**config.mk**
```make
export PLATFORM = ihp-sg13g2
export DESIGN_NAME = spectrum_peak_classify
export DESIGN_NICKNAME = d
export VERILOG_FILES = /design/src/rtl/spectrum_peak_classify.sv
export SDC_FILE = /design/constraint.sdc
export NUM_CORES = 1
export LEC_CHECK = 0
export ABC_AREA = 1
export BUFFER_PORTS_ARGS = -buffer_cell sg13g2_buf_4
export CAP_MARGIN = 5
export CORE_ASPECT_RATIO = 0.6
export CORE_MARGIN = 35
export CORE_UTILIZATION = 45
export DETAILED_ROUTE_END_ITERATION = 7
export GPL_TIMING_DRIVEN = 0
export PLACE_DENSITY = 0.72
export SETUP_SLACK_MARGIN = 0.05
export SYNTH_ARGS = -nofsm -noshare
export SYNTH_HDL_FRONTEND = slang
export SYNTH_SLANG_ARGS = --single-unit
```
**constraint.sdc**
```tcl
create_clock -name clk -period 4.1 [get_ports clk]
set_clock_uncertainty 0.15 [all_clocks]
set_input_delay 0.205 -clock clk [delete_from_list [all_inputs] [get_ports clk]]
set_output_delay 0.205 -clock clk [all_outputs]
set_load 0.005 [all_outputs]
```
**src/rtl/spectrum_peak_classify.sv**
```systemverilog
// spectrum_peak_classify
//   Scans an FFT-magnitude RAM over [ADDR_LO, ADDR_HI]. It keeps the NUM_PEAKS
//   strongest local maxima, sorted by magnitude in descending order. For each
//   tone it then checks the HARM-th harmonic against its neighbour bins and
//   classifies the waveform as sine or non-sine.
// Ports:
//   clk, rst_n          rising-edge clock, asynchronous active-low reset
//   en                  RAM-valid level; a rising edge starts a measurement
//   key                 active-low restart button; a press aborts or rearms
//   rd_addr / rd_data   RAM read port; data is valid one cycle after the address
//   peak_bin/freq/mag   per-slot results, slot i at [i*W +: W]
//   peak_found/sin/ovl  per-slot flags
//   busy                high while scanning or measuring harmonics
//   valid               high while results are complete and held
module spectrum_peak_classify #(
  parameter int DATA_W     = 16,
  parameter int ADDR_W     = 12,
  parameter int NUM_PEAKS  = 2,
  parameter int ADDR_LO    = 128,
  parameter int ADDR_HI    = 640,
  parameter int HARM       = 3,
  parameter int GUARD      = 2,
  parameter int SIN_THRESH = 16,
  parameter int MIN_MAG    = 32,
  parameter int FREQ_SHIFT = 5
) (
  input  logic                                    clk,
  input  logic                                    rst_n,
  input  logic                                    en,
  input  logic                                    key,
  input  logic [DATA_W-1:0]                       rd_data,
  output logic [ADDR_W-1:0]                       rd_addr,
  output logic [NUM_PEAKS*ADDR_W-1:0]             peak_bin,
  output logic [NUM_PEAKS*(ADDR_W-FREQ_SHIFT)-1:0] peak_freq,
  output logic [NUM_PEAKS*DATA_W-1:0]             peak_mag,
  output logic [NUM_PEAKS-1:0]                    peak_found,
  output logic [NUM_PEAKS-1:0]                    peak_sin,
  output logic [NUM_PEAKS-1:0]                    peak_ovl,
  output logic                                    busy,
  output logic                                    valid
);

  localparam int HW = ADDR_W + 3;
  localparam int KW = (NUM_PEAKS > 1) ? $clog2(NUM_PEAKS) : 1;
  localparam int FW = ADDR_W - FREQ_SHIFT;
  localparam int SW = 4;

  localparam logic [2:0] S_IDLE  = 3'd0;
  localparam logic [2:0] S_SCAN  = 3'd1;
  localparam logic [2:0] S_DRAIN = 3'd2;
  localparam logic [2:0] S_HARM  = 3'd3;
  localparam logic [2:0] S_DONE  = 3'd4;

  localparam logic [ADDR_W-1:0] ADDR_START = ADDR_W'(ADDR_LO - 1);
  localparam logic [ADDR_W-1:0] ADDR_END   = ADDR_W'(ADDR_HI + 1);
  localparam logic [ADDR_W-1:0] BIN_LO     = ADDR_W'(ADDR_LO);
  localparam logic [ADDR_W-1:0] BIN_HI     = ADDR_W'(ADDR_HI);
  localparam logic [ADDR_W-1:0] GUARD_A    = ADDR_W'(GUARD);
  localparam logic [HW-1:0]     HARM_C     = HW'(HARM);
  localparam logic [HW-1:0]     GUARD_H    = HW'(GUARD);
  localparam logic [HW-1:0]     H_MAX      = HW'((1 << ADDR_W) - 1);
  localparam logic [DATA_W-1:0] MIN_MAG_C  = DATA_W'(MIN_MAG);
  localparam logic [DATA_W-1:0] THRESH_C   = DATA_W'(SIN_THRESH);
  localparam logic [KW-1:0]     K_LAST     = KW'(NUM_PEAKS - 1);
  // Harmonic slot step numbering:
  //   step 0          decide skip, or load the first read address
  //   steps 2..2G+2   data of offset d = step-2 arrives
  //   step 2G+2       last neighbour arrives and sin is decided
  localparam logic [SW-1:0] ST_RD_LAST = SW'(2 * GUARD);
  localparam logic [SW-1:0] ST_CENTER  = SW'(GUARD + 2);
  localparam logic [SW-1:0] ST_LAST    = SW'(2 * GUARD + 2);

  logic [2:0]        state_r;
  logic              en_d0_r, en_d1_r, key_d0_r, key_d1_r;
  logic [ADDR_W-1:0] rd_addr_r;
  logic [DATA_W-1:0] w0_r, w1_r;            // cur and prev window samples
  logic [ADDR_W-1:0] bin_r [NUM_PEAKS];
  logic [DATA_W-1:0] mag_r [NUM_PEAKS];
  logic [NUM_PEAKS-1:0] found_r, sin_r, ovl_r;
  logic [KW-1:0]     k_r;
  logic [SW-1:0]     st_r;
  logic [DATA_W-1:0] hmag_r, nmax_r;
  logic              busy_r, valid_r;

  logic              en_rise_s, key_fall_s;
  logic [ADDR_W-1:0] cand_bin_s;
  logic              cand_ok_s;
  logic [NUM_PEAKS-1:0] gt_s, ins_found_s;
  logic [ADDR_W-1:0] ins_bin_s [NUM_PEAKS];
  logic [DATA_W-1:0] ins_mag_s [NUM_PEAKS];
  logic [ADDR_W-1:0] bin_k_s;
  logic [HW-1:0]     h_s;
  logic              oor_s, ovl_hit_s, nxt_found_s, last_slot_s;
  logic [DATA_W-1:0] n_fin_s;
  logic              sin_fin_s, slot_done_s, slot_sin_s, slot_ovl_s;

  assign en_rise_s  = en_d0_r & ~en_d1_r;
  assign key_fall_s = ~key_d0_r & key_d1_r;

  // Candidate test: w0 is bin b, w1 is b-1 and the live read data is b+1
  always_comb begin
    cand_bin_s = (state_r == S_DRAIN) ? BIN_HI : (rd_addr_r - ADDR_W'(2));
    cand_ok_s  = ((state_r == S_SCAN) | (state_r == S_DRAIN)) &
                 (cand_bin_s >= BIN_LO) & (cand_bin_s <= BIN_HI) &
                 (w0_r >= w1_r) & (w0_r > rd_data) & (w0_r >= MIN_MAG_C);
  end

  // Sorted insertion. gt_s is monotone over the sorted list, so its first set
  // bit takes the candidate and every later set bit takes its upper neighbour.
  always_comb begin
    logic              up_gt_s;
    logic [ADDR_W-1:0] up_bin_s;
    logic [DATA_W-1:0] up_mag_s;
    logic              up_found_s;
    up_gt_s     = 1'b0;
    up_bin_s    = '0;
    up_mag_s    = '0;
    up_found_s  = 1'b0;
    gt_s        = '0;
    ins_found_s = found_r;
    for (int i = 0; i < NUM_PEAKS; i++) begin
      gt_s[i] = cand_ok_s & (~found_r[i] | (w0_r > mag_r[i]));
      if (gt_s[i] & ~up_gt_s) begin
        ins_bin_s[i]   = cand_bin_s;
        ins_mag_s[i]   = w0_r;
        ins_found_s[i] = 1'b1;
      end else if (gt_s[i]) begin
        ins_bin_s[i]   = up_bin_s;
        ins_mag_s[i]   = up_mag_s;
        ins_found_s[i] = up_found_s;
      end else begin
        ins_bin_s[i]   = bin_r[i];
        ins_mag_s[i]   = mag_r[i];
        ins_found_s[i] = found_r[i];
      end
      up_gt_s    = gt_s[i];
      up_bin_s   = bin_r[i];
      up_mag_s   = mag_r[i];
      up_found_s = found_r[i];
    end
  end

  // Harmonic position of slot k, range/overlap checks and final sine decision
  always_comb begin
    bin_k_s     = bin_r[k_r];
    h_s         = HARM_C * {3'b000, bin_k_s};
    oor_s       = (h_s + GUARD_H) > H_MAX;
    ovl_hit_s   = 1'b0;
    nxt_found_s = 1'b0;
    for (int j = 0; j < NUM_PEAKS; j++) begin
      ovl_hit_s = ovl_hit_s | ((KW'(j) != k_r) & found_r[j] &
                               (h_s <= ({3'b000, bin_r[j]} + GUARD_H)) &
                               ({3'b000, bin_r[j]} <= (h_s + GUARD_H)));
      nxt_found_s = nxt_found_s | (((int'(k_r) + 1) == j) & found_r[j]);
    end
    // Found slots are contiguous from slot 0, so the first unfound one ends HARM
    last_slot_s = (k_r == K_LAST) | ~nxt_found_s;
    n_fin_s     = (rd_data > nmax_r) ? rd_data : nmax_r;
    sin_fin_s   = ~((hmag_r > n_fin_s) & ((hmag_r - n_fin_s) >= THRESH_C));
    slot_done_s = ((st_r == SW'(0)) & (oor_s | ovl_hit_s)) | (st_r == ST_LAST);
    slot_sin_s  = (st_r == SW'(0)) ? 1'b1 : sin_fin_s;
    slot_ovl_s  = (st_r == SW'(0)) & ~oor_s & ovl_hit_s;
  end

  // Synchronisers, control FSM, scan window, top-N list and harmonic measurement
  always_ff @(posedge clk or negedge rst_n) begin
    if (!rst_n) begin
      state_r   <= S_IDLE;
      en_d0_r   <= 1'b0;
      en_d1_r   <= 1'b0;
      key_d0_r  <= 1'b1;
      key_d1_r  <= 1'b1;
      rd_addr_r <= ADDR_START;
      w0_r      <= '0;
      w1_r      <= '0;
      for (int i = 0; i < NUM_PEAKS; i++) begin
        bin_r[i] <= '0;
        mag_r[i] <= '0;
      end
      found_r   <= '0;
      sin_r     <= '0;
      ovl_r     <= '0;
      k_r       <= '0;
      st_r      <= '0;
      hmag_r    <= '0;
      nmax_r    <= '0;
      busy_r    <= 1'b0;
      valid_r   <= 1'b0;
    end else begin
      en_d0_r  <= en;
      en_d1_r  <= en_d0_r;
      key_d0_r <= key;
      key_d1_r <= key_d0_r;
      busy_r   <= (state_r == S_SCAN) | (state_r == S_DRAIN) | (state_r == S_HARM);
      valid_r  <= (state_r == S_DONE);
      case (state_r)
        S_IDLE: begin
          rd_addr_r <= ADDR_START;
          for (int i = 0; i < NUM_PEAKS; i++) begin
            bin_r[i] <= '0;
            mag_r[i] <= '0;
          end
          found_r <= '0;
          sin_r   <= '0;
          ovl_r   <= '0;
          k_r     <= '0;
          st_r    <= '0;
          if (en_rise_s & ~key_fall_s) begin
            state_r <= S_SCAN;
          end
        end
        S_SCAN, S_DRAIN: begin
          if (key_fall_s) begin
            state_r <= S_IDLE;
          end else begin
            w1_r <= w0_r;
            w0_r <= rd_data;
            for (int i = 0; i < NUM_PEAKS; i++) begin
              bin_r[i] <= ins_bin_s[i];
              mag_r[i] <= ins_mag_s[i];
            end
            found_r <= ins_found_s;
            if (state_r == S_DRAIN) begin
              k_r     <= '0;
              st_r    <= '0;
              state_r <= ins_found_s[0] ? S_HARM : S_DONE;
            end else if (rd_addr_r == ADDR_END) begin
              state_r <= S_DRAIN;
            end else begin
              rd_addr_r <= rd_addr_r + ADDR_W'(1);
            end
          end
        end
        S_HARM: begin
          if (key_fall_s) begin
            state_r <= S_IDLE;
          end else if (slot_done_s) begin
            st_r       <= '0;
            sin_r[k_r] <= slot_sin_s;
            ovl_r[k_r] <= slot_ovl_s;
            if (last_slot_s) begin
              state_r <= S_DONE;
            end else begin
              k_r <= k_r + KW'(1);
            end
          end else begin
            st_r <= st_r + SW'(1);
            if (st_r == SW'(0)) begin
              rd_addr_r <= h_s[ADDR_W-1:0] - GUARD_A;
              hmag_r    <= '0;
              nmax_r    <= '0;
            end else begin
              if (st_r <= ST_RD_LAST) begin
                rd_addr_r <= rd_addr_r + ADDR_W'(1);
              end
              if (st_r == ST_CENTER) begin
                hmag_r <= rd_data;
              end else if (st_r >= SW'(2)) begin
                nmax_r <= n_fin_s;
              end
            end
          end
        end
        S_DONE: begin
          if (key_fall_s) begin
            state_r <= S_IDLE;
          end
        end
        default: begin
          state_r <= S_IDLE;
        end
      endcase
    end
  end

  // Flatten per-slot result registers onto the output buses
  always_comb begin
    peak_bin  = '0;
    peak_freq = '0;
    peak_mag  = '0;
    for (int i = 0; i < NUM_PEAKS; i++) begin
      peak_bin[i*ADDR_W +: ADDR_W] = bin_r[i];
      peak_freq[i*FW +: FW]        = bin_r[i][ADDR_W-1:FREQ_SHIFT];
      peak_mag[i*DATA_W +: DATA_W] = mag_r[i];
    end
  end

  assign rd_addr    = rd_addr_r;
  assign peak_found = found_r;
  assign peak_sin   = sin_r;
  assign peak_ovl   = ovl_r;
  assign busy       = busy_r;
  assign valid      = valid_r;

endmodule

```
==> results of run 1 <==
[synthesized netlist by cell type (all sizes together)]
cell type / instances
and3: 1
a21o: 6
a21oi: 91
buf: 97
nand2: 391
inv: 251
nor2: 223
nor4: 12
a22oi: 44
dfrbpq: 152
nand3: 83
xnor2: 54
or3: 1
nand2b: 42
nor2b: 11
o21ai: 218
xor2: 14
and2: 10
and4: 1
nor3: 28
nand4: 16
nand3b: 6
a221oi: 8
[per-layer routing]
metal | vias to the layer above | part of all wire (%) | global-route usage (%)
Metal1 | 6297 | - | -
Metal2 | 5746 | 40 | 17.79
Metal3 | 444 | 55 | 18.79
Metal4 | 35 | 4.0 | 0.1396
Metal5 | - | 0.91 | 0.1769
[logic make-up after synthesis]
| group | Yosys count | synth area share, % |
|---|---|---|
| DFF | 152 | 35.84 |
| xor gates and xnor gates | 68 | 4.751 |
| AOI/OAI and AO/OA | 367 | 16.72 |
| and+or+nand+nor | 825 | 31.46 |
| buffers and inverters | 348 | 11.23 |
[per-stage QoR]
| step | setup slack, ns | setup TNS, ns | hold slack (ns) | cells | utilization, % |
|---|---|---|---|---|---|
| 2_1_floorplan | 1.261 | 0 | 0.04107 | 1760 | - |
| 3_3_place_gp | 0.6190 | 0 | 0.04758 | 1863 | 49.47 |
| 3_5_place_dp | -0.2959 | -2.208 | 0.04951 | 1943 | 50.76 |
| 4_1_cts | 0.1079 | 0 | 0.02509 | 2020 | 54.90 |
| 5_1_grt | 0.01367 | 0 | 0.02494 | 2035 | 55.27 |
| 6_report | 0.2070 | 0 | 0.05012 | 2035 | 55.27 |
[registers in the layout, indices dropped and copies added (netlist names)]
signal	cells
peak_sin	2
peak_mag	32
key_d0_r	1
busy	1
valid	1
peak_bin	24
state_r	3
peak_found	2
w0_r	16
key_d1_r	1
k_r	1
en_d0_r	1
st_r	4
peak_ovl	2
hmag_r	16
nmax_r	16
w1_r	16
en_d1_r	1
rd_addr	12
[layout make-up]
type	instances	area (µm²)
Multi-Input combinational cell	1260	11020
Sequential cell	152	7446
Clock inverter	8	43.55
Timing Repair Buffer	218	2529
Clock buffer	49	1504
Buffer	97	952.6
Fill cell	2600	20140
Inverter	251	1381
[power groups by stage]
stage	clock [W]	sequential (W)	combinational [W]
after global routing	0.00180	0.00296	0.00440
after CTS	0.00172	0.00292	0.00386
after detailed placement	0	0.00293	0.00382
final	0.00173	0.00292	0.00404
after floorplan	0	0.00285	0.00253
after global placement	0	0.00292	0.00358
[final timing paths]
check,from,endpoint,slack [ns],cells past startpoint
max reg2reg,state_r[2],peak_found[1],0.21,17
min in group clk,key_d0_r,key_d1_r,0.05,0
min,rst_n,peak_bin[5],0.05,2
min reg2reg,key_d0_r,key_d1_r,0.05,0
max in group asynchronous,rst_n,w1_r[1],2.75,6
max,state_r[2],peak_found[1],0.21,17
[repair_timing]
action / CTS / global route
gates resized for setup: 4 / 7
setup endpoints to repair: 35 / 38
pin swaps: 1 / 9
setup buffers: 2 / 15
hold buffers: 18 / 0
hold endpoints to repair: 27 / 0
==> key figures, run 1 <==
Power and ir drop
  – Pleak: 1404 nW
  – Reg power frac: 33.6%
  – Clock network fraction of total power: 19.9%
  – Sw Share: 39.74%
  – Internal power: 0.005237 W
  – Logic gate share of total power: 46.5%
  – Pwr Total: 0.008694 W
  – VDD IR max: 20.65 mV
  – Power per Cell Area: 349.4 mW/mm²
  – P_sw: 0.003455 W

Logic synthesis
  – Post-synthesis sequential area ratio: 35.84%
  – Syn_nets: 1780
  – Syn Inst Count: 1760
  – Number of library cell types mapped by synthesis: 34
  – Yosys reg bits: 152
  – Area leader, netlist: dfrbpq_1
  – Netlist Area Pre-Place: 0.02078 mm²
  – Synthesized area per cell: 11.80 µm²
  – Synth area leaders: dfrbpq_1 36%, nand2_1 13%, o21ai_1 9.5%
  – Post-synth top area share: 35.84%
  – YS warnings: 1

Timing
  – Tcrit/Tclk final: 94.95%
  – Slew Viols, Final: 0
  – Achievable Freq: 256.9 MHz
  – Slew headroom: 73.70%
  – Pins over their fanout limit: 1
  – RSZ-0062 raised after global routing: yes
  – Transition time of the tightest slew-check pin: 0.6594 ns
  – Fin. Hold Viols: 0
  – Setup violations, final: 0
  – Minimum clock period: 3.893 ns

Final layout
  – Final instance area: 0.02488 mm²
  – Antenna cells: 0
  – Share of post-route cells with drive strength above 1: 10.52%
  – Most frequent cells in the layout: 374 x nand2_1, 253 x inv_1, 218 x o21ai_1, 217 x nor2_1, 165 x buf_1
  – Nets: 2049
  – Area growth syn-to-layout: 19.75%
  – Most common cell after layout, fill and taps aside: nand2_1

GRT
  – Total Routing Usage GR: 9.286%
  – First-pass GRT wire length: 87.95 mm
  – Gr ovfl total: 0
  – Initial antenna violation count: 0
  – Largest net degree at the start of global routing: 17
  – Number of global-route vias before repair: 12480

Setup path
  – Largest stage delay, worst path: 0.55 ns
  – Slowest cell on crit path: nor3_1
  – WP data arrival: 3.99 ns
  – Worst Setup Start Kind: register
  – Worst EP required: 4.20 ns
  – Most used cell, CP: buf_1
  – CP Class: reg -> reg
  – Buffers plus inverters on the worst setup path: 7
  – Critical Path Fanout Max: 8
  – Setup crit end kind: register
  – Crit path max-delay family: buffers and inverters
  – Ordered cell list for the critical path: buf_1 > nor3_1 > inv_1 > buf_1 > a21oi_1 > nand4_1 > a22oi_1 > nand4_1 > nor2_1 > nand2_1 > inv_1 > buf_1 > nor2_1 > buf_1 > buf_1 > nand2_1 > o21ai_1

Route
  – WL Metal4: 2.369 mm
  – Post-Route WL: 59.83 mm
  – Routed wl Metal3: 32.75 mm
  – Routed Metal2 length: 24.16 mm
  – DR pass1 iterations: 5
  – Initial DRC count: 688
  – WL/cell: 29.40 µm
  – Routed Antenna Nets: 0
  – Via count: 12520
  – Vias/cell: 6.153
  – # DRC: 0

Placement
  – Gpl congestion: 0.5328
  – HPWL after detailed placement: 48.75 mm
  – Dpl cell area: 0.02285 mm²
  – Port buffer count: 103

Clock network
  – Htree depth: 5
  – Deepest clock path buffer count: 3
  – CTS buffer count: 49
  – CTS tree: done
  – Root Buffer: buf_8
  – CTS Sinks: 152
  – Clock Latency Late Sink: 0.38 ns
  – Reg clk slew, reported paths: 0.03 ns

Die
  – Die area: 0.08214 mm²
  – Die Ht: 236.4 µm
  – Die width: 347.4 µm
  – Core area: 0.04502 mm²
  – Tap cells: 0
  – Initial Utilization: 46.15%
  – I/O Pins: 110
  – Row count: 43

Outcome
  – Failing checks: max-fanout violations
  – Status: finished with violations

Job
  – Total of max-cap violations: 0

Hold path
  – HP Class: in -> async
(Power assumes the default switching activity.)
==> run 2: changes to the inputs <==
--- a/config.mk
+++ b/config.mk
@@ -6,14 +6,14 @@
 export NUM_CORES = 1
 export LEC_CHECK = 0
 export ABC_AREA = 1
-export BUFFER_PORTS_ARGS = -buffer_cell sg13g2_buf_4
 export CAP_MARGIN = 5
 export CORE_ASPECT_RATIO = 0.6
 export CORE_MARGIN = 35
 export CORE_UTILIZATION = 45
 export DETAILED_ROUTE_END_ITERATION = 7
+export DONT_BUFFER_PORTS = 1
 export GPL_TIMING_DRIVEN = 0
-export PLACE_DENSITY = 0.72
+export PLACE_DENSITY = 0.69
 export SETUP_SLACK_MARGIN = 0.05
 export SYNTH_ARGS = -nofsm -noshare
 export SYNTH_HDL_FRONTEND = slang
==> key figures, run 2 (synthesized netlist as in run 1, its figures left out) <==
Route
  – WL Metal4: 2.316 mm (-2.2%)
  – Routed Antenna Nets: 0 (unchanged)
  – DR pass1 iterations: 5 (unchanged)
  – Routed Metal2 length: 24.51 mm (+1.5%)
  – Vias/cell: 6.339 (+3.0%)
  – Post-Route WL: 61.20 mm (+2.3%)
  – Uppermost layer routed: Metal5
  – # DRC: 0 (unchanged)
  – Routed wl Metal3: 33.62 mm (+2.7%)
  – WL/cell: 31.81 µm (+8.2%)
  – Initial DRC count: 563 (-18%)
  – Via count: 12200 (-2.6%)

Power and ir drop
  – Sw Share: 40.30% (+0.56 points)
  – Power per Cell Area: 363.4 mW/mm² (+4.0%)
  – Reg power frac: 34.7% (+1.1 points)
  – Internal power: 0.005077 W (-3.1%)
  – VDD IR max: 8.441 mV (-59%)
  – Clock network fraction of total power: 20.3% (+0.4 points)
  – Pleak: 1452 nW (+3.4%)
  – Logic gate share of total power: 45.0% (-1.5 points)
  – P_sw: 0.003428 W (-0.79%)

Setup path
  – Reg2Reg Setup Slack: 0.24 ns (+0.04 ns)
  – WP data arrival: 3.94 ns (-0.05 ns)
  – Worst Setup Start Kind: register
  – R2R Path End: rd_addr[11]
  – Critical Path Fanout Max: 8 (unchanged)
  – Largest stage delay, worst path: 0.26 ns (-0.29 ns)
  – Slowest cell on crit path: o21ai_1
  – Most used cell, CP: nand2_2
  – Setup crit end kind: register
  – R2R depth: 35 (+18)
  – Worst EP required: 4.19 ns (about the same)
  – FF-to-FF Start: k_r
  – CP Class: reg -> reg

Clock network
  – Reg clk slew, reported paths: 0.03 ns (about the same)
  – Clock Latency Late Sink: 0.38 ns (about the same)
  – Deepest clock path buffer count: 3 (unchanged)
  – CTS tree: done
  – CTS buffer count: 49 (unchanged)
  – CTS Sinks: 152 (unchanged)
  – Root Buffer: buf_8
  – Htree depth: 5 (unchanged)

Final layout
  – Most common cell after layout, fill and taps aside: nand2_1
  – Area growth syn-to-layout: 12.66%
  – Storage element area: 0.007446 mm² (unchanged)
  – Multi-input logic area: 0.01100 mm² (-0.17%)
  – # fillers: 2733 (+5.1%)
  – Most frequent cells in the layout: 376 x nand2_1, 253 x inv_1, 218 x o21ai_1, 217 x nor2_1, 152 x dfrbpq_1
  – Antenna cells: 0 (unchanged)
  – Final instance area: 0.02341 mm² (-5.9%)
  – Share of post-route cells with drive strength above 1: 5.873% (-4.6 points)
  – Finished Layout Cells: 1924 (-5.5%)
  – Nets: 1938 (-5.4%)
  – Max FFs per register: 32 (unchanged)

GRT
  – Total Routing Usage GR: 9.332% (+0.046 points)
  – Number of global-route vias before repair: 12080 (-3.2%)
  – Largest net degree at the start of global routing: 89 (+72)
  – Initial antenna violation count: 0 (unchanged)
  – First-pass GRT wire length: 87.58 mm (-0.42%)
  – Gr ovfl total: 0 (unchanged)

Die
  – Row count: 43 (unchanged)
  – Die area: 0.08214 mm² (unchanged)
  – Die width: 347.4 µm (unchanged)
  – Initial Utilization: 46.15% (unchanged)
  – Tap cells: 0 (unchanged)
  – Die Ht: 236.4 µm (unchanged)
  – Core area: 0.04502 mm² (unchanged)
  – I/O Pins: 110 (unchanged)

Hold path
  – Worst hold start: rd_data[10]
  – Hold path cells: 4
  – HP Class: in -> reg
  – Hold Path Sink: hmag_r[10]

Timing
  – Pins over their fanout limit: 3 (+2)
  – Setup TNS: 0 ns (unchanged)
  – Minimum clock period: 3.856 ns (-0.03666 ns)
  – Slew headroom: 72.81% (-0.89 points)
  – Tcrit/Tclk final: 94.06% (-0.89 points)
  – Fin. Hold Viols: 0 (unchanged)
  – Slew Viols, Final: 0 (unchanged)
  – RSZ-0062 raised after global routing: no
  – Transition time of the tightest slew-check pin: 0.6817 ns (+0.02236 ns)
  – Achievable Freq: 259.3 MHz (+0.95%)
  – Setup violations, final: 0 (unchanged)

Outcome
  – Status: finished with violations
  – Failing checks: max-fanout violations

Placement
  – Dpl cell area: 0.02115 mm² (-7.4%)
  – HPWL after detailed placement: 47.09 mm (-3.4%)
  – Gpl congestion: 0.5258 (-1.3%)
  – Placed Cells: 1812 (-6.7%)
  – Port buffer count: 0 (-100%)

Job
  – Total of max-cap violations: 0 (unchanged)
[run 2: changes by cell type in the layout (fill, tap and decap cells not counted), sizes merged]
cell	previous run	this run
dlygate4sd3	18	25
buf	346	228
[run 2: what timing repair did]
item                                    in CTS  in global routing
setup buffers                                2                 17
hold buffers                                20                  6
gates resized for setup                      4                  8
endpoints found under the setup margin      33                 52
endpoints found under the hold margin       82                  8
pin swaps                                    2                  9
[run 2: critical path, delay by kind of cell (launching register included)]
family / cells / cell delay (ns)
AND/OR/NAND/NOR: 20 / 1.69
buffers and inverters: 12 / 1.28
flip-flops: 1 / 0.19
AO/OA/AOI/OAI: 3 / 0.38
[run 2: power groups by stage]
stage / Clock, W / Sequential (W) / Combinational (W)
4_1_cts: 0.00172 / 0.00297 / 0.00362
3_5_place_dp: 0 / 0.00298 / 0.00357
3_3_place_gp: 0 / 0.00297 / 0.00334
6_report: 0.00172 / 0.00296 / 0.00383
2_1_floorplan: 0 / 0.00285 / 0.00253
5_1_grt: 0.00180 / 0.00300 / 0.00417
[run 2: per-stage QoR]
stage / hold slack (ns) / util [%] / worst slack, ns / total power, W
after floorplan: 0.04107 / - / 1.261 / 0.005377
after global placement: 0.04711 / 46.15 / 0.5950 / 0.006311
after detailed placement: 0.05091 / 46.99 / -0.2963 / 0.006544
after CTS: 0.003564 / 51.20 / 0.1222 / 0.008303
after global routing: 0.02605 / 52.00 / 0.04997 / 0.008960
final: 0.05363 / 52.00 / 0.2436 / 0.008506
[run 2: routing by layer]
layer,up-vias,GRT usage [%]
Metal5,-,0.3003
Metal4,47,0.06204
Metal3,436,19.06
Metal1,6066,-
Metal2,5647,17.57
[run 2: cell type report]
type                    count  area share, %
flip-flops and latches    152          31.81
inverters                 251          5.899
repair buffers            107          4.597
multi-input cells        1260          47.01
clock inverters             8         0.1860
clock buffers              49          6.426
plain buffers              97          4.069
[run 2: worst max path at each step]
| stage | startpoint | end | slack, ns | cells past startpoint |
|---|---|---|---|---|
| after global placement | peak_bin[0] | rd_addr[9] | 0.59 | 27 |
| after detailed placement | k_r | hmag_r[9] | -0.30 | 36 |
| after global routing | k_r | hmag_r[7] | 0.05 | 38 |
| final | k_r | rd_addr[11] | 0.24 | 35 |
| after floorplan | peak_bin[1] | hmag_r[12] | 1.26 | 31 |
| after CTS | k_r | hmag_r[7] | 0.12 | 36 |
==> run 3: changes to the inputs <==
--- a/config.mk
+++ b/config.mk
@@ -7,7 +7,6 @@
 export LEC_CHECK = 0
 export ABC_AREA = 1
 export CAP_MARGIN = 5
-export CORE_ASPECT_RATIO = 0.6
 export CORE_MARGIN = 35
 export CORE_UTILIZATION = 45
 export DETAILED_ROUTE_END_ITERATION = 7
==> key figures, run 3 (synthesized netlist as in run 1, its figures left out) <==
Die
  – Die width: 284.9 µm (-18%)
  – I/O Pins: 110 (unchanged)
  – Initial Utilization: 45.75% (-0.41 points)
  – Die Ht: 284.9 µm (+20%)
  – Die area: 0.08115 mm² (-1.2%)
  – Tap cells: 0 (unchanged)
  – Row count: 56 (+30%)
  – Core area: 0.04542 mm² (+0.89%)

Power and ir drop
  – Reg power frac: 35.9% (+1.2 points)
  – Pleak: 1501 nW (+3.4%)
  – Power per Cell Area: 352.7 mW/mm² (-2.9%)
  – Pwr Total: 0.008161 W (-4.1%)
  – Clock network fraction of total power: 20.9% (+0.6 points)
  – Sw Share: 38.09% (-2.2 points)
  – Internal power: 0.005051 W (-0.50%)
  – P_sw: 0.003108 W (-9.3%)
  – Logic gate share of total power: 43.2% (-1.8 points)
  – VDD IR max: 5.566 mV (-34%)

Route
  – Via count: 12030 (-1.3%)
  – DR pass1 iterations: 5 (unchanged)
  – # DRC: 0 (unchanged)
  – Routed Antenna Nets: 0 (unchanged)
  – Initial DRC count: 690 (+23%)
  – WL/cell: 27.51 µm (-14%)
  – Vias/cell: 6.327 (-0.19%)
  – Post-Route WL: 52.32 mm (-15%)

Placement
  – HPWL after detailed placement: 41.04 mm (-13%)
  – Pre-CTS setup slack: -0.2147 ns (+0.08164 ns)
  – Gpl congestion: 0.5031 (-4.3%)
  – Port buffer count: 0 (unchanged)

Clock network
  – Clock Latency Late Sink: 0.37 ns (about the same)
  – Reg clk slew, reported paths: 0.03 ns (about the same)
  – CTS tree: done
  – Htree depth: 5 (unchanged)
  – CTS Sinks: 152 (unchanged)
  – Deepest clock path buffer count: 3 (unchanged)
  – CTS buffer count: 49 (unchanged)
  – Root Buffer: buf_8

Final layout
  – Most common cell after layout, fill and taps aside: nand2_1
  – # fillers: 2731 (-0.073%)
  – Area growth syn-to-layout: 11.36%
  – Max FFs per register: 32 (unchanged)
  – Antenna cells: 0 (unchanged)
  – Nets: 1916 (-1.1%)
  – Share of post-route cells with drive strength above 1: 5.573% (-0.30 points)
  – Most frequent cells in the layout: 377 x nand2_1, 253 x inv_1, 218 x o21ai_1, 218 x nor2_1, 152 x dfrbpq_1

Setup path
  – Slowest cell on crit path: nor3_1
  – Worst Setup Start Kind: register
  – Largest stage delay, worst path: 0.46 ns (+0.20 ns)
  – WP data arrival: 3.85 ns (-0.09 ns)
  – Ordered cell list for the critical path: buf_1 > nor3_1 > inv_1 > buf_1 > a21oi_1 > nand4_1 > a22oi_1 > nand4_1 > nor2_1 > nand2_1 > inv_1 > buf_1 > nor2_1 > buf_1 > buf_1 > nand2_1 > o21ai_1
  – Most used cell, CP: buf_1
  – Worst EP required: 4.19 ns (about the same)
  – Setup crit end kind: register
  – Critical Path Fanout Max: 8 (unchanged)
  – CP Class: reg -> reg

GRT
  – Gr ovfl total: 0 (unchanged)
  – Number of global-route vias before repair: 11460 (-5.1%)
  – Largest net degree at the start of global routing: 153 (+72%)
  – Total Routing Usage GR: 8.323% (-1.0 points)
  – Initial antenna violation count: 0 (unchanged)
  – First-pass GRT wire length: 79.14 mm (-9.6%)

Timing
  – Setup violations, final: 0 (unchanged)
  – Setup WS post-layout: 0.3442 ns (+0.1006 ns)
  – Slew Viols, Final: 0 (unchanged)
  – Fin. Hold Viols: 101 (+101)
  – Pins over their fanout limit: 1 (-2)
  – Achievable Freq: 266.3 MHz (+2.7%)
  – Hold slack: -0.1581 ns (-0.2117 ns)
  – Transition time of the tightest slew-check pin: 0.5357 ns (-0.1461 ns)
  – Minimum clock period: 3.756 ns (-0.1006 ns)
  – Slew headroom: 78.64% (+5.8 points)
  – RSZ-0062 raised after global routing: no
  – Tcrit/Tclk final: 91.60% (-2.5 points)

Outcome
  – Status: finished with violations
  – Failing checks: negative hold slack, max-fanout violations

Job
  – Total of max-cap violations: 0 (unchanged)

Hold path
  – HP Class: in -> async
-- run 3: cell types whose count changed in the layout (fill, tap and decap cells not counted), moves of 2 or more --
cell and change:
buf_1 -11, buf_2 -2, buf_4 -3, dlygate4sd3_1 -5
-- run 3: cell type report --
cell class	instances	area, µm²	area share [%]
flip-flops and latches	152	7446	32.18
repair buffers	85	807.4	3.490
clock inverters	8	43.55	0.1882
inverters	251	1381	5.968
plain buffers	97	952.6	4.117
clock buffers	49	1504	6.501
multi-input cells	1260	11000	47.55
-- run 3: stage by stage --
stage / instances / setup TNS, ns / area (µm²) / utilization [%]
3_5_place_dp: 1812 / -1.655 / 21150 / 46.58
4_1_cts: 1889 / 0 / 23020 / 50.68
3_3_place_gp: 1760 / 0 / 20780 / 45.75
6_report: 1902 / 0 / 23140 / 50.94
5_1_grt: 1902 / 0 / 23140 / 50.94
2_1_floorplan: 1760 / 0 / 20780 / -
-- run 3: what timing repair did --
item,4_1_cts,5_1_grt
hold endpoints to repair,33,3
pin swaps,2,7
setup buffers,2,11
hold buffers,18,2
gates resized for setup,3,3
setup endpoints to repair,12,37
-- run 3: layer usage --
layer	wire length [µm]	global-route usage, %	up-vias
Metal1	-	-	6025
Metal5	14	0	-
Metal4	2806	0.3815	2
Metal2	25900	19.85	5565
Metal3	23610	13.68	442
-- run 3: power groups by stage --
stage	Sequential (W)	Clock, W	Combinational [W]
2_1_floorplan	0.00285	0	0.00253
3_3_place_gp	0.00295	0	0.00322
3_5_place_dp	0.00296	0	0.00340
4_1_cts	0.00294	0.00171	0.00345
5_1_grt	0.00298	0.00178	0.00394
6_report	0.00293	0.00171	0.00353
-- run 3: critical path, delay by kind of cell (launching register included) --
kind | cells | cell delay, ns
buffers and inverters | 7 | 1.41
and+or+nand+nor | 7 | 1.54
DFF | 1 | 0.16
AOI/OAI and AO/OA | 3 | 0.36
-- run 3: path summary, 6_finish.rpt --
check                           slack (ns)           end  depth (start not counted)        from
min in group clk                      0.05      key_d1_r                          0    key_d0_r
worst max-delay path                  0.34  peak_bin[13]                         17  state_r[2]
worst min-delay path                 -0.16      key_d0_r                          0       rst_n
worst max register to register        0.34  peak_bin[13]                         17  state_r[2]
max in group asynchronous             3.51   peak_ovl[1]                          1       rst_n
worst min register to register        0.05      key_d1_r                          0    key_d0_r
